[src/rtl/mdu_sequencer_if.sv]
// Request/response bundle between the decode/compute stage and the RV32M
// multiply/divide sequencer.
interface mdu_sequencer_if #(
    parameter int unsigned XLEN  = 32,
    parameter int unsigned TAG_W = 5
);
    logic             req_valid;
    logic             req_ready;
    logic [2:0]       op;
    logic [XLEN-1:0]  ra;
    logic [XLEN-1:0]  rb;
    logic [TAG_W-1:0] req_tag;
    logic             resp_valid;
    logic             resp_ready;
    logic [XLEN-1:0]  resp_data;
    logic [TAG_W-1:0] resp_tag;

    modport master (
        output req_valid, op, ra, rb, req_tag, resp_ready,
        input  req_ready, resp_valid, resp_data, resp_tag
    );

    modport slave (
        input  req_valid, op, ra, rb, req_tag, resp_ready,
        output req_ready, resp_valid, resp_data, resp_tag
    );
endinterface

[src/rtl/mdu_sequencer.sv]
// Iterative RV32M multiply/divide: 32 shift-add or restoring-divide steps on one shared adder.
// Define MDU_FAST_PATH_EN to let divide-by-zero and zero-operand multiplies skip CALC.
module mdu_sequencer #(
    parameter int unsigned XLEN  = 32,
    parameter int unsigned TAG_W = 5
) (
    input  logic           clk,
    input  logic           rst_n,
    input  logic           flush,
    output logic           busy,
    mdu_sequencer_if.slave bus
);
    typedef enum logic [1:0] {IDLE, CALC, FIXUP, DONE} state_t;
    state_t state, state_nx;

    logic [4:0]       cnt;
    logic [2:0]       op_q;
    logic [TAG_W-1:0] tag_q;
    logic [XLEN-1:0]  mag_a, mag_b, acc_hi, acc_lo;
    logic             neg_q, sign_a_q, b_zero_q;
    logic             resp_valid_q;
    logic [XLEN-1:0]  resp_data_q;
    logic [TAG_W-1:0] resp_tag_q;

    logic             accept, a_signed, b_signed, sa, sb, fast;
    logic [XLEN-1:0]  ra_mag, rb_mag;

    assign bus.req_ready  = (state == IDLE) && !flush;
    assign bus.resp_valid = resp_valid_q;
    assign bus.resp_data  = resp_data_q;
    assign bus.resp_tag   = resp_tag_q;

    assign accept   = bus.req_valid && bus.req_ready;
    assign a_signed = (bus.op == 3'd1) || (bus.op == 3'd2) || (bus.op == 3'd4) || (bus.op == 3'd6);
    assign b_signed = (bus.op == 3'd1) || (bus.op == 3'd4) || (bus.op == 3'd6);
    assign sa       = a_signed && bus.ra[XLEN-1];
    assign sb       = b_signed && bus.rb[XLEN-1];
    assign ra_mag   = sa ? (XLEN'(0) - bus.ra) : bus.ra;
    assign rb_mag   = sb ? (XLEN'(0) - bus.rb) : bus.rb;

`ifdef MDU_FAST_PATH_EN
    assign fast = bus.op[2] ? (bus.rb == '0) : ((bus.ra == '0) || (bus.rb == '0));
`else
    assign fast = 1'b0;
`endif

    // One adder: multiply adds the multiplicand into the high half; divide
    // trial-subtracts the divisor from the shifted partial remainder.
    logic [XLEN:0]   add_a, add_b;
    logic            add_sub;
    logic [XLEN+1:0] add_res;

    always_comb begin
        if (op_q[2]) begin
            add_a   = {acc_hi, acc_lo[XLEN-1]};
            add_b   = {1'b0, mag_b};
            add_sub = 1'b1;
        end else begin
            add_a   = {1'b0, acc_hi};
            add_b   = acc_lo[0] ? {1'b0, mag_a} : '0;
            add_sub = 1'b0;
        end
        add_res = {1'b0, add_a} + {1'b0, (add_sub ? ~add_b : add_b)}
                + {{(XLEN+1){1'b0}}, add_sub};
    end

    logic [2*XLEN-1:0] prod_fix;
    logic [XLEN-1:0]   quo_fix, rem_fix, result;

    always_comb begin
        prod_fix = neg_q ? ((2*XLEN)'(0) - {acc_hi, acc_lo}) : {acc_hi, acc_lo};
        quo_fix  = (neg_q && !b_zero_q) ? (XLEN'(0) - acc_lo) : acc_lo;
        rem_fix  = sign_a_q ? (XLEN'(0) - acc_hi) : acc_hi;
        case (op_q)
            3'd0:             result = prod_fix[XLEN-1:0];
            3'd1, 3'd2, 3'd3: result = prod_fix[2*XLEN-1:XLEN];
            3'd4, 3'd5:       result = quo_fix;
            default:          result = rem_fix;
        endcase
    end

    always_comb begin
        state_nx = state;
        if (flush) begin
            state_nx = IDLE;
        end else begin
            case (state)
                IDLE:    if (accept) state_nx = fast ? FIXUP : CALC;
                CALC:    if (cnt == 5'd31) state_nx = FIXUP;
                FIXUP:   state_nx = DONE;
                DONE:    if (resp_valid_q && bus.resp_ready) state_nx = IDLE;
                default: state_nx = IDLE;
            endcase
        end
    end

    always_ff @(posedge clk) begin
        if (!rst_n) begin
            state        <= IDLE;
            busy         <= 1'b0;
            resp_valid_q <= 1'b0;
        end else begin
            state        <= state_nx;
            busy         <= (state_nx != IDLE);
            resp_valid_q <= (state_nx == DONE);
        end
    end

    always_ff @(posedge clk) begin
        if (!rst_n) begin
            cnt         <= '0;
            op_q        <= '0;
            tag_q       <= '0;
            mag_a       <= '0;
            mag_b       <= '0;
            acc_hi      <= '0;
            acc_lo      <= '0;
            neg_q       <= 1'b0;
            sign_a_q    <= 1'b0;
            b_zero_q    <= 1'b0;
            resp_data_q <= '0;
            resp_tag_q  <= '0;
        end else begin
            case (state)
                IDLE: if (accept) begin
                    op_q     <= bus.op;
                    tag_q    <= bus.req_tag;
                    mag_a    <= ra_mag;
                    mag_b    <= rb_mag;
                    neg_q    <= sa ^ sb;
                    sign_a_q <= sa;
                    b_zero_q <= (bus.rb == '0);
                    cnt      <= '0;
                    // Fast path preloads the final accumulators: all-ones quotient with
                    // the dividend as remainder, or a zero product.
                    if (fast) begin
                        acc_hi <= bus.op[2] ? ra_mag : '0;
                        acc_lo <= bus.op[2] ? '1 : '0;
                    end else begin
                        acc_hi <= '0;
                        acc_lo <= bus.op[2] ? ra_mag : rb_mag;
                    end
                end
                CALC: begin
                    cnt <= cnt + 5'd1;
                    if (op_q[2]) begin
                        acc_hi <= add_res[XLEN+1] ? add_res[XLEN-1:0] : add_a[XLEN-1:0];
                        acc_lo <= {acc_lo[XLEN-2:0], add_res[XLEN+1]};
                    end else begin
                        acc_hi <= add_res[XLEN:1];
                        acc_lo <= {add_res[0], acc_lo[XLEN-1:1]};
                    end
                end
                FIXUP: begin
                    resp_data_q <= result;
                    resp_tag_q  <= tag_q;
                end
                default: ;
            endcase
        end
    end
endmodule

[src/flat_wrapper.sv]
// flat-port wrapper written by rule: the top's interface ports become plain ports
module mdu_sequencer_flat 
#(
    parameter int unsigned XLEN  = 32,
    parameter int unsigned TAG_W = 5
)
  (clk, rst_n, flush, busy, bus_req_valid, bus_op, bus_ra, bus_rb, bus_req_tag, bus_resp_ready, bus_req_ready, bus_resp_valid, bus_resp_data, bus_resp_tag);
  mdu_sequencer_if #(.XLEN(XLEN), .TAG_W(TAG_W)) bus_i ();
  input  logic clk;
  input  logic rst_n;
  input  logic flush;
  output logic busy;
  input wire logic [$bits(bus_i.req_valid)-1:0] bus_req_valid;
  input wire logic [$bits(bus_i.op)-1:0] bus_op;
  input wire logic [$bits(bus_i.ra)-1:0] bus_ra;
  input wire logic [$bits(bus_i.rb)-1:0] bus_rb;
  input wire logic [$bits(bus_i.req_tag)-1:0] bus_req_tag;
  input wire logic [$bits(bus_i.resp_ready)-1:0] bus_resp_ready;
  output wire logic [$bits(bus_i.req_ready)-1:0] bus_req_ready;
  output wire logic [$bits(bus_i.resp_valid)-1:0] bus_resp_valid;
  output wire logic [$bits(bus_i.resp_data)-1:0] bus_resp_data;
  output wire logic [$bits(bus_i.resp_tag)-1:0] bus_resp_tag;
  assign bus_i.req_valid = bus_req_valid;
  assign bus_i.op = bus_op;
  assign bus_i.ra = bus_ra;
  assign bus_i.rb = bus_rb;
  assign bus_i.req_tag = bus_req_tag;
  assign bus_i.resp_ready = bus_resp_ready;
  assign bus_req_ready = bus_i.req_ready;
  assign bus_resp_valid = bus_i.resp_valid;
  assign bus_resp_data = bus_i.resp_data;
  assign bus_resp_tag = bus_i.resp_tag;
  mdu_sequencer #(.XLEN(XLEN), .TAG_W(TAG_W)) u_core (.clk(clk), .rst_n(rst_n), .flush(flush), .busy(busy), .bus(bus_i));
endmodule
[config.mk]
export PLATFORM = asap7
export DESIGN_NAME = mdu_sequencer_flat
export DESIGN_NICKNAME = d
export VERILOG_FILES = /design/src/rtl/mdu_sequencer_if.sv /design/src/rtl/mdu_sequencer.sv /design/src/flat_wrapper.sv
export SDC_FILE = /design/constraint.sdc
export NUM_CORES = 1
export LEC_CHECK = 0
export BUFFER_PORTS_ARGS = -buffer_cell BUFx4_ASAP7_75t_R
export CORE_MARGIN = 1.5
export CORE_UTILIZATION = 38
export CORNER = BC
export DETAILED_ROUTE_END_ITERATION = 8
export SYNTH_ARGS = -nofsm -noshare
export SYNTH_HDL_FRONTEND = slang
export SYNTH_SLANG_ARGS = --single-unit
[constraint.sdc]
# times in ps, capacitances in fF
create_clock -name clk -period 530 [get_ports clk]
set_input_delay 53 -clock clk [delete_from_list [all_inputs] [get_ports clk]]
set_output_delay 53 -clock clk [all_outputs]
set_load 3 [all_outputs]
==> results.md, run 1 <==
- Grt ovf: 0
- CP arrival: 533 ps
- Setup Total Neg Slack: 0 ps
- Instance count of the mapped netlist: 2,289
- Detailed-route wire length per cell: 3.228 um
- Resized cells post-CTS: 0
- Nets@finish: 2,320
- Reg clk slew, reported paths: 13 ps
- Initial drt markers: 666
- Worst-skew pair later-pin latency: 70 ps
- Commonest cells in the netlist: 233 x AO21x1, 200 x BUFx2, 185 x DFFHQNx1
- Rel. slew slack: 33.72%
- Worst-margin pin slew: 212.1 ps
- Seq cells post-synth: 185
- Status: finished clean
- Slew Viols, Final: 0
- Synth top area share: 19.97%
- Prevailing post-synth register cell: DFFHQNx1
- Final setup fails: 0
- HP Class: in2reg
- Setup Crit Path Kind: reg2reg
- Post-route DRC: 0
- F_max: 2.058 GHz
- DRT Wirelength: 8.074 mm
- Post-Syn Area: 270.2 um^2
- Global-route wire length before repair: 11.65 mm
- RSZ-0062 raised after global routing: no
- Clock buffer depth: 2
- Area leader, netlist: DFFHQNx1
- # rows: 98
- Gr usage total: 10.59%
- Die Span X: 29.66 um
- Tcrit/Tclk final: 91.70%
- Finished Cell Area: 284.8 um^2
- Clk_skew: 13.12 ps
- Clock root buffer master: BUFx8
- Share of flip-flops with an asynchronous set or reset: 0%
- CTS tree: done
- GPL Wtd Cong: 0.6252
- Ranking of synthesized cells by area: DFFHQNx1 20%, XNOR2x2 9.0%, AO21x1 7.5%
- Post-DP HPWL: 6.093 mm
- Worst path required time: 577 ps
- Max Cap Violations: 0
- CP Capture Type: flip-flop
- TritonCTS buffer count: 17
- DRT Pass-1 Iters: 5
- Die H: 29.66 um
- Count leader, synth: AO21x1
- Yosys cell types: 48
- Clock Sinks: 185
- Final Util: 40.43%
- Die Area: 880.0 um^2
- Final ANT Viol Nets: 0
- Post-synthesis sequential area ratio: 19.97%
- Post-CTS Setup Bufs: 0
- Starting density of the core: 38.36%
- Lkg Pwr: 203.2 nW
- Antenna cell count: 0
- Top Ports: 117
- Peak supply drop: 2747 uV
- Placed cell areas: 276.6 um^2
- Core ar.: 704.4 um^2
- Fin crit period: 486.0 ps
- Hold buffers post-CTS: 0
- Hold path cells: 3
- Layout cell share with drive strength beyond 1: 40.58%
- Area Overhead vs Synth: 5.413%
- Vias in the first global route: 18,720
- Reg2reg path depth: 12
- Port-buffer cells: 116
- CP Launch Type: flip-flop
- Vias per Instance: 8.810
- YS warnings: 1
- Syn nets: 2,367
- Largest net degree at the start of global routing: 129
- Total number of vias: 22,030
- CP Max Fanout: 26
- Final hold vios: 0
- Syn avg cell area: 0.1180 um^2
- Total number of H-tree levels: 4
- Cell area power density: 6123 nW/um^2
[cells in the final DEF (no fill, tap or decap), drive strengths merged, types with 7 or more instances in the layout]
cell    synthesis  final
OR3           123    123
XNOR2         151    151
OAI22          15     15
DFFHQN        185    185
AOI22          10     10
AO21          233    233
AND4           32     32
MAJ            25     25
NAND2         172    172
AOI21          42     42
OAI21          59     59
AND5           12     12
OR4            20     20
AND3          103    103
AO221          64     64
OA211         136    136
AO31            7      7
AND2          121    121
NOR3           19     19
BUF           211    165
OA21          129    129
OR2            54     54
AO22           16     16
AO32           17     17
XOR2           77     77
NOR2           80     80
INV           130    137
[sequential cells by signal (all words and copies together), names as in the netlist, 2 cells and up]
name                  count
u_core.mag_b             32
u_core.cnt                5
u_core.acc_hi            32
u_core.bus.resp_data     32
u_core.op_q               3
u_core.acc_lo            32
u_core.state              2
u_core.bus.resp_tag       5
u_core.mag_a             32
u_core.tag_q              5
[final cells by class]
type                            count  area [um^2]
Clock inverter                     12        2.464
Tap cell                          246        7.173
Multi-Input combinational cell   1763        194.9
Clock buffer                       20        5.774
Sequential cell                   185        54.00
Fill cell                        3575        419.6
Inverter                          130        5.715
Timing Repair Buffer              145        14.73
[layer usage]
metal / share of wire (%) / wire length [um] / GRT usage, % / vias up
M7: 0 / 0 / 0 / -
M6: 0 / 0 / 0 / 0
M5: 2.5 / 198 / 2.238 / 2
M4: 10 / 838 / 3.086 / 158
M3: 49 / 3970 / 21.70 / 1594
M2: 38 / 3066 / 24.35 / 12240
M1: - / - / - / 8041
[final timing paths]
kind	startpoint	to	slack [ps]
max	u_core.op_q[2]	u_core.acc_lo[0]	44
min	flush	u_core.state[0]	8
max reg2reg	u_core.op_q[2]	u_core.acc_lo[0]	44
min reg2reg	u_core.bus.resp_data[7]	u_core.bus.resp_data[7]	52
[report_power, final]
group	switching [mW]	internal (mW)	total, mW	leakage (nW)
sequential	0.0570	0.562	0.619	30.4
combinational	0.249	0.270	0.519	166
clock	0.271	0.336	0.606	7.05
total	0.576	1.17	1.74	203
[critical path: stages (launching register included)]
cell	delay [ps]
DFFHQNx3	71
INVx3	33
BUFx6f	31
OR3x1	31
AO22x1	30
OR2x2	24
OR4x1	23
OA21x2	24
AO21x1	38
AND2x2	51
OA211x2	46
OR3x1	24
AOI21x1	9
[per-stage QoR]
step / instances / hold WS [ps] / worst slack, ps / power [mW]
after global routing: 2501 / 4.458 / 34.62 / 1.784
after global placement: 2469 / 51.13 / 76.06 / 1.143
after CTS: 2501 / 8.370 / 56.36 / 1.739
after detailed placement: 2469 / 51.26 / 64.47 / 1.145
after floorplan: 2289 / 49.98 / 143.7 / 1.065
final: 2501 / 8.098 / 44.01 / 1.744
[cell families after synthesis]
logic type,after synthesis,synth area share (%)
AO/OA/AOI/OAI,762,31.90
AND/OR/NAND/NOR,747,25.41
buffers and inverters,341,7.900
XOR/XNOR,228,13.53
flip-flops,185,19.97
adder cells (fa/ha/maj),26,1.290
(Power assumes the default switching activity.)
==> run 2: changes to the inputs <==
- CORE_ASPECT_RATIO: default -> 0.75
- CORE_MARGIN: 1.5 -> 1.2
- clock period: 530 -> 500 ps (I/O delays scaled with it)
==> run 2 against run 1 <==
  * Critical path depth decreased by 1
  * Sequential share of layout area decreased by 0.12 points
  * Sequential power increased by 5.7%
  * Count of clock-buffer cells in the layout decreased by 3
  * Die area decreased by 3.9%
  * Largest cell class unchanged
  * Worst setup slack improved by 3.2 ps
  * Critical endpoint unchanged
  * Maximum frequency increased by 7.3%
  * Clock power increased by 18%
  * Hold slack got worse by 2.8 ps
==> results.md, run 2 (same netlist as run 1, synthesis figures left out) <==
- P_sw: 0.6825 mW
- DRT Wirelength: 8.219 mm
- Worst-margin pin slew: 252.8 ps
- Peak supply drop: 4295 uV
- Fin crit period: 452.8 ps
- Worst setup margin: 47.20 ps
- Post-CTS Setup Bufs: 0
- Reg2reg path depth: 11
- Die Span X: 33.19 um
- Rel. slew slack: 21.00%
- Tot Pwr: 1.929 mW
- Worst path required time: 557 ps
- Initial drt markers: 704
- Vias in the first global route: 18,750
- GPL Wtd Cong: 0.6130
- Port-buffer cells: 116
- Antenna cell count: 0
- Status: finished clean
- CP Launch Type: flip-flop
- Resized cells post-CTS: 0
- Hold buffers post-CTS: 0
- Clk_skew: 18.31 ps
- Flop pwr share: 33.9%
- Top delay family on crit path: simple AND/OR/NAND/NOR gates
- Setup Total Neg Slack: 0 ps
- Logic gate share of total power: 28.9%
- Most common cell after layout, fill and taps aside: AO21x1
- Hold path cells: 2
- Largest net degree at the start of global routing: 104
- Final ANT Viol Nets: 0
- Total number of vias: 22,470
- Post-DP HPWL: 6.275 mm
- Levels on crit path: 11
- Pint: 1.246 mW
- Reg clk slew, reported paths: 16 ps
- Detailed-route wire length per cell: 3.318 um
- Top Ports: 117
- Clock Sinks: 185
- Dpl ws: 61.28 ps
- CP max stage delay: 60 ps
- Most frequent cells in the layout: 233 x AO21x1, 182 x DFFHQNx1, 171 x NAND2x1, 151 x XNOR2x2, 136 x OA211x2
- HP Class: in2reg
- Die Area: 846.1 um^2
- Slew Viols, Final: 0
- Worst path bufs/invs: 1
- Post-route DRC: 0
- Area Overhead vs Synth: 6.076%
- Lkg Pwr: 205.4 nW
- CP arrival: 510 ps
- Clock buffer depth: 2
- Gr usage total: 11.37%
- Layout cell share with drive strength beyond 1: 40.86%
- Global-route wire length before repair: 11.81 mm
- Worst-skew pair later-pin latency: 74 ps
- Final hold vios: 0
- CP Max Fanout: 50
- # rows: 84
- Slowest CP cell: DFFHQNx3
- Clock root buffer master: BUFx8
- Setup Crit Path Kind: reg2reg
- Core ar.: 696.9 um^2
- TritonCTS buffer count: 17
- Die H: 25.49 um
- Hold Slack: 5.343 ps
- Max Cap Violations: 0
- Final setup fails: 0
- Clk pwr share: 37.2%
- Cell area power density: 6730 nW/um^2
- RSZ-0062 raised after global routing: no
- DRT Pass-1 Iters: 4
- Most used cell, CP: AND2x2
- Tcrit/Tclk final: 90.56%
- F_max: 2.208 GHz
- Grt ovf: 0
- Nets@finish: 2,331
- CTS tree: done
- Starting density of the core: 38.77%
- Switching share of total power: 35.38%
- Vias per Instance: 9.071
- CP cell instances: BUFx3 > AND2x2 > AO221x1 > NAND2x1 > OR4x1 > OA21x2 > AO21x1 > AND2x2 > OA211x2 > OR3x1 > AOI21x1
- Total number of H-tree levels: 4
- CP Capture Type: flip-flop
==> run 2: final cells by class <==
type                            instances  area (um^2)
Clock buffer                           17        5.307
Clock inverter                         15        4.753
Timing Repair Buffer                  156        15.72
Tap cell                              211        6.153
Inverter                              130        5.715
Multi-Input combinational cell       1763        194.9
Sequential cell                       185        54.00
Fill cell                            3372        410.3
==> run 2: power by group through the flow <==
stage,clock network [mW],registers (mW),logic (mW)
after floorplan,0,0.637,0.492
after global placement,0,0.671,0.545
after detailed placement,0,0.672,0.548
after CTS,0.719,0.654,0.549
after global routing,0.740,0.656,0.574
final,0.717,0.654,0.558
==> run 2: worst paths after layout <==
path	startpoint	to	slack (ps)
max	u_core.op_q[2]	u_core.acc_lo[0]	47
max reg2reg	u_core.op_q[2]	u_core.acc_lo[0]	47
min reg2reg	u_core.bus.resp_data[18]	u_core.bus.resp_data[18]	51
min	bus_op[1]	u_core.op_q[1]	5
==> run 2: worst register-to-register path, stage by stage (launching register included) <==
cell	delay (ps)
DFFHQNx3	60
BUFx3	58
AND2x2	43
AO221x1	31
NAND2x1	21
OR4x1	30
OA21x2	24
AO21x1	41
AND2x2	52
OA211x2	50
OR3x1	23
AOI21x1	9
==> run 2: per-stage QoR <==
stage / instance area, um^2 / instances / util (%)
5_1_grt: 286.6 / 2477 / 41.13
4_1_cts: 286.2 / 2471 / 41.06
2_1_floorplan: 270.2 / 2289 / -
3_5_place_dp: 276.1 / 2439 / 39.62
3_3_place_gp: 276.1 / 2439 / 39.62
6_report: 286.6 / 2477 / 41.13
==> run 2: routing by layer <==
layer	wire [um]	track usage, %
M2	3353	28.85
M5	146	1.853
M4	1159	4.497
M3	3557	20.34
M6	2	0
M7	0	0
==> run 3: changes to the inputs <==
- CORE_ASPECT_RATIO: 0.75 -> 0.9
==> run 3 against run 2 <==
  * Register-to-register slack got worse by 34 ps
  * Routed wire length down 2.8%
  * Die area decreased by 0.13%
  * Largest power group unchanged
==> results.md, run 3 (same netlist as run 1, synthesis figures left out) <==
- FILL cells: 3,529
- M4 wire length: 882 um
- Rel. slew slack: 27.44%
- Top Ports: 117
- Total number of H-tree levels: 4
- Pint: 1.286 mW
- GPL Wtd Cong: 0.6172
- M3 routed WL: 3.826 mm
- CTS tree: done
- Core ar.: 703.7 um^2
- Flop pwr share: 34.6%
- Vias per Instance: 8.818
- DRT Wirelength: 7.988 mm
- Vias in the first global route: 19,010
- Grt ovf: 0
- Worst path required time: 549 ps
- Post-CTS Setup Bufs: 0
- Clock Sinks: 185
- Most used cell, CP: AND2x2
- Dpl ws: 65.29 ps
- Max Cap Violations: 0
- Largest net degree at the start of global routing: 104
- Starting density of the core: 38.39%
- Detailed-route wire length per cell: 3.207 um
- F_max: 2.054 GHz
- RSZ-0062 raised after global routing: no
- Total number of vias: 21,970
- Post-DP HPWL: 6.030 mm
- CP arrival: 536 ps
- Gr usage total: 11.09%
- Tot Pwr: 1.888 mW
- Top Metal Used: M6
- Post-route DRC: 0
- Port-buffer cells: 116
- Tcrit/Tclk final: 97.37%
- Final hold vios: 0
- Logic gate share of total power: 29.4%
- P_sw: 0.6019 mW
- Clock buffer depth: 2
- Initial drt markers: 688
- Area Overhead vs Synth: 5.510%
- Reg clk slew, reported paths: 12 ps
- Placed cell areas: 276.7 um^2
- Die H: 27.70 um
- CP Launch Type: flip-flop
- DRT Pass-1 Iters: 4
- Die Area: 844.9 um^2
- Cell area power density: 6623 nW/um^2
- Switching share of total power: 31.88%
- Clk pwr share: 35.9%
- Finished Cell Area: 285.1 um^2
- Cells after DPL: 2,459
- Hold buffers post-CTS: 0
- Fin cells: 2,491
- Nets@finish: 2,323
- Routed M2 length: 3.094 mm
- Final setup fails: 0
- Worst-skew pair later-pin latency: 66 ps
- CP Capture Type: flip-flop
- Most common cell after layout, fill and taps aside: AO21x1
- Die Span X: 30.51 um
- Setup Total Neg Slack: 0 ps
- Global-route wire length before repair: 11.53 mm
- Worst setup margin: 13.15 ps
- Resized cells post-CTS: 0
- Most frequent cells in the layout: 233 x AO21x1, 182 x DFFHQNx1, 171 x NAND2x1, 151 x XNOR2x2, 136 x OA211x2
- Setup Crit Path Kind: reg2reg
- Antenna cell count: 0
- CP max stage delay: 56 ps
- Lkg Pwr: 204.7 nW
- Peak supply drop: 3206 uV
- TritonCTS buffer count: 17
- Fin crit period: 486.8 ps
- Final ANT Viol Nets: 0
- Status: finished clean
- Layout cell share with drive strength beyond 1: 40.66%
- Clk_skew: 9.108 ps
- HP Class: in2reg
- Worst-margin pin slew: 232.2 ps
- Slew Viols, Final: 0
- CP cell instances: BUFx6f > AND2x2 > AO21x1 > OA211x2 > OA21x2 > OA21x2 > AND2x2 > AO21x1 > AND2x2 > OA211x2 > OR3x1 > AOI21x1
- Slowest CP cell: DFFHQNx3
- # rows: 93
- CP Max Fanout: 97
- Clock root buffer master: BUFx8
[run 3: cell types whose count changed in the layout (fill, tap and decap cells not counted), sizes merged]
cell / delta
INV: +1
BUF: -2
CKINVDC: -7
[run 3: power groups by stage]
stage          combinational, mW  sequential, mW  clock, mW
2_1_floorplan              0.492           0.637          0
3_3_place_gp               0.544           0.669          0
3_5_place_dp               0.547           0.669          0
4_1_cts                    0.549           0.653      0.682
5_1_grt                    0.571           0.655      0.702
6_report                   0.556           0.654      0.678
[run 3: layout make-up]
class	count	area, um^2	share of cell area, %
well taps	233	6.794	2.383
repair buffers	148	15.22	5.340
inverters	130	5.715	2.005
multi-input cells	1763	194.9	68.39
clock inverters	9	1.706	0.5984
flip-flops and latches	185	54.00	18.94
clock buffers	23	6.678	2.342
[run 3: critical path, delay by kind of cell, from the launching register on]
kind,cells,cell delay (ps)
buffers and inverters,1,31
AOI/OAI and AO/OA,7,173
and+or+nand+nor,4,137
DFF,1,56
[run 3: metal layers]
layer / GRT usage [%] / vias up
M7: 0 / -
M6: 0 / 0
M5: 2.116 / 2
M4: 3.987 / 134
M3: 22.26 / 1509
M2: 25.60 / 12270
M1: - / 8047
[run 3: final timing paths]
| kind | cells after the start | slack, ps | startpoint | endpoint |
|---|---|---|---|---|
| min reg2reg | 2 | 52 | u_core.bus.resp_data[20] | u_core.bus.resp_data[20] |
| max reg2reg | 12 | 13 | u_core.op_q[2] | u_core.acc_lo[0] |
| min | 3 | 9 | flush | u_core.state[0] |
| max | 12 | 13 | u_core.op_q[2] | u_core.acc_lo[0] |
[run 3: through the flow]
step                      hold WS [ps]  utilization, %
after CTS                        3.851           40.51
after global placement           51.15           39.32
after global routing             5.266           40.51
after floorplan                  49.98               -
final                            9.300           40.51
after detailed placement         51.43           39.32
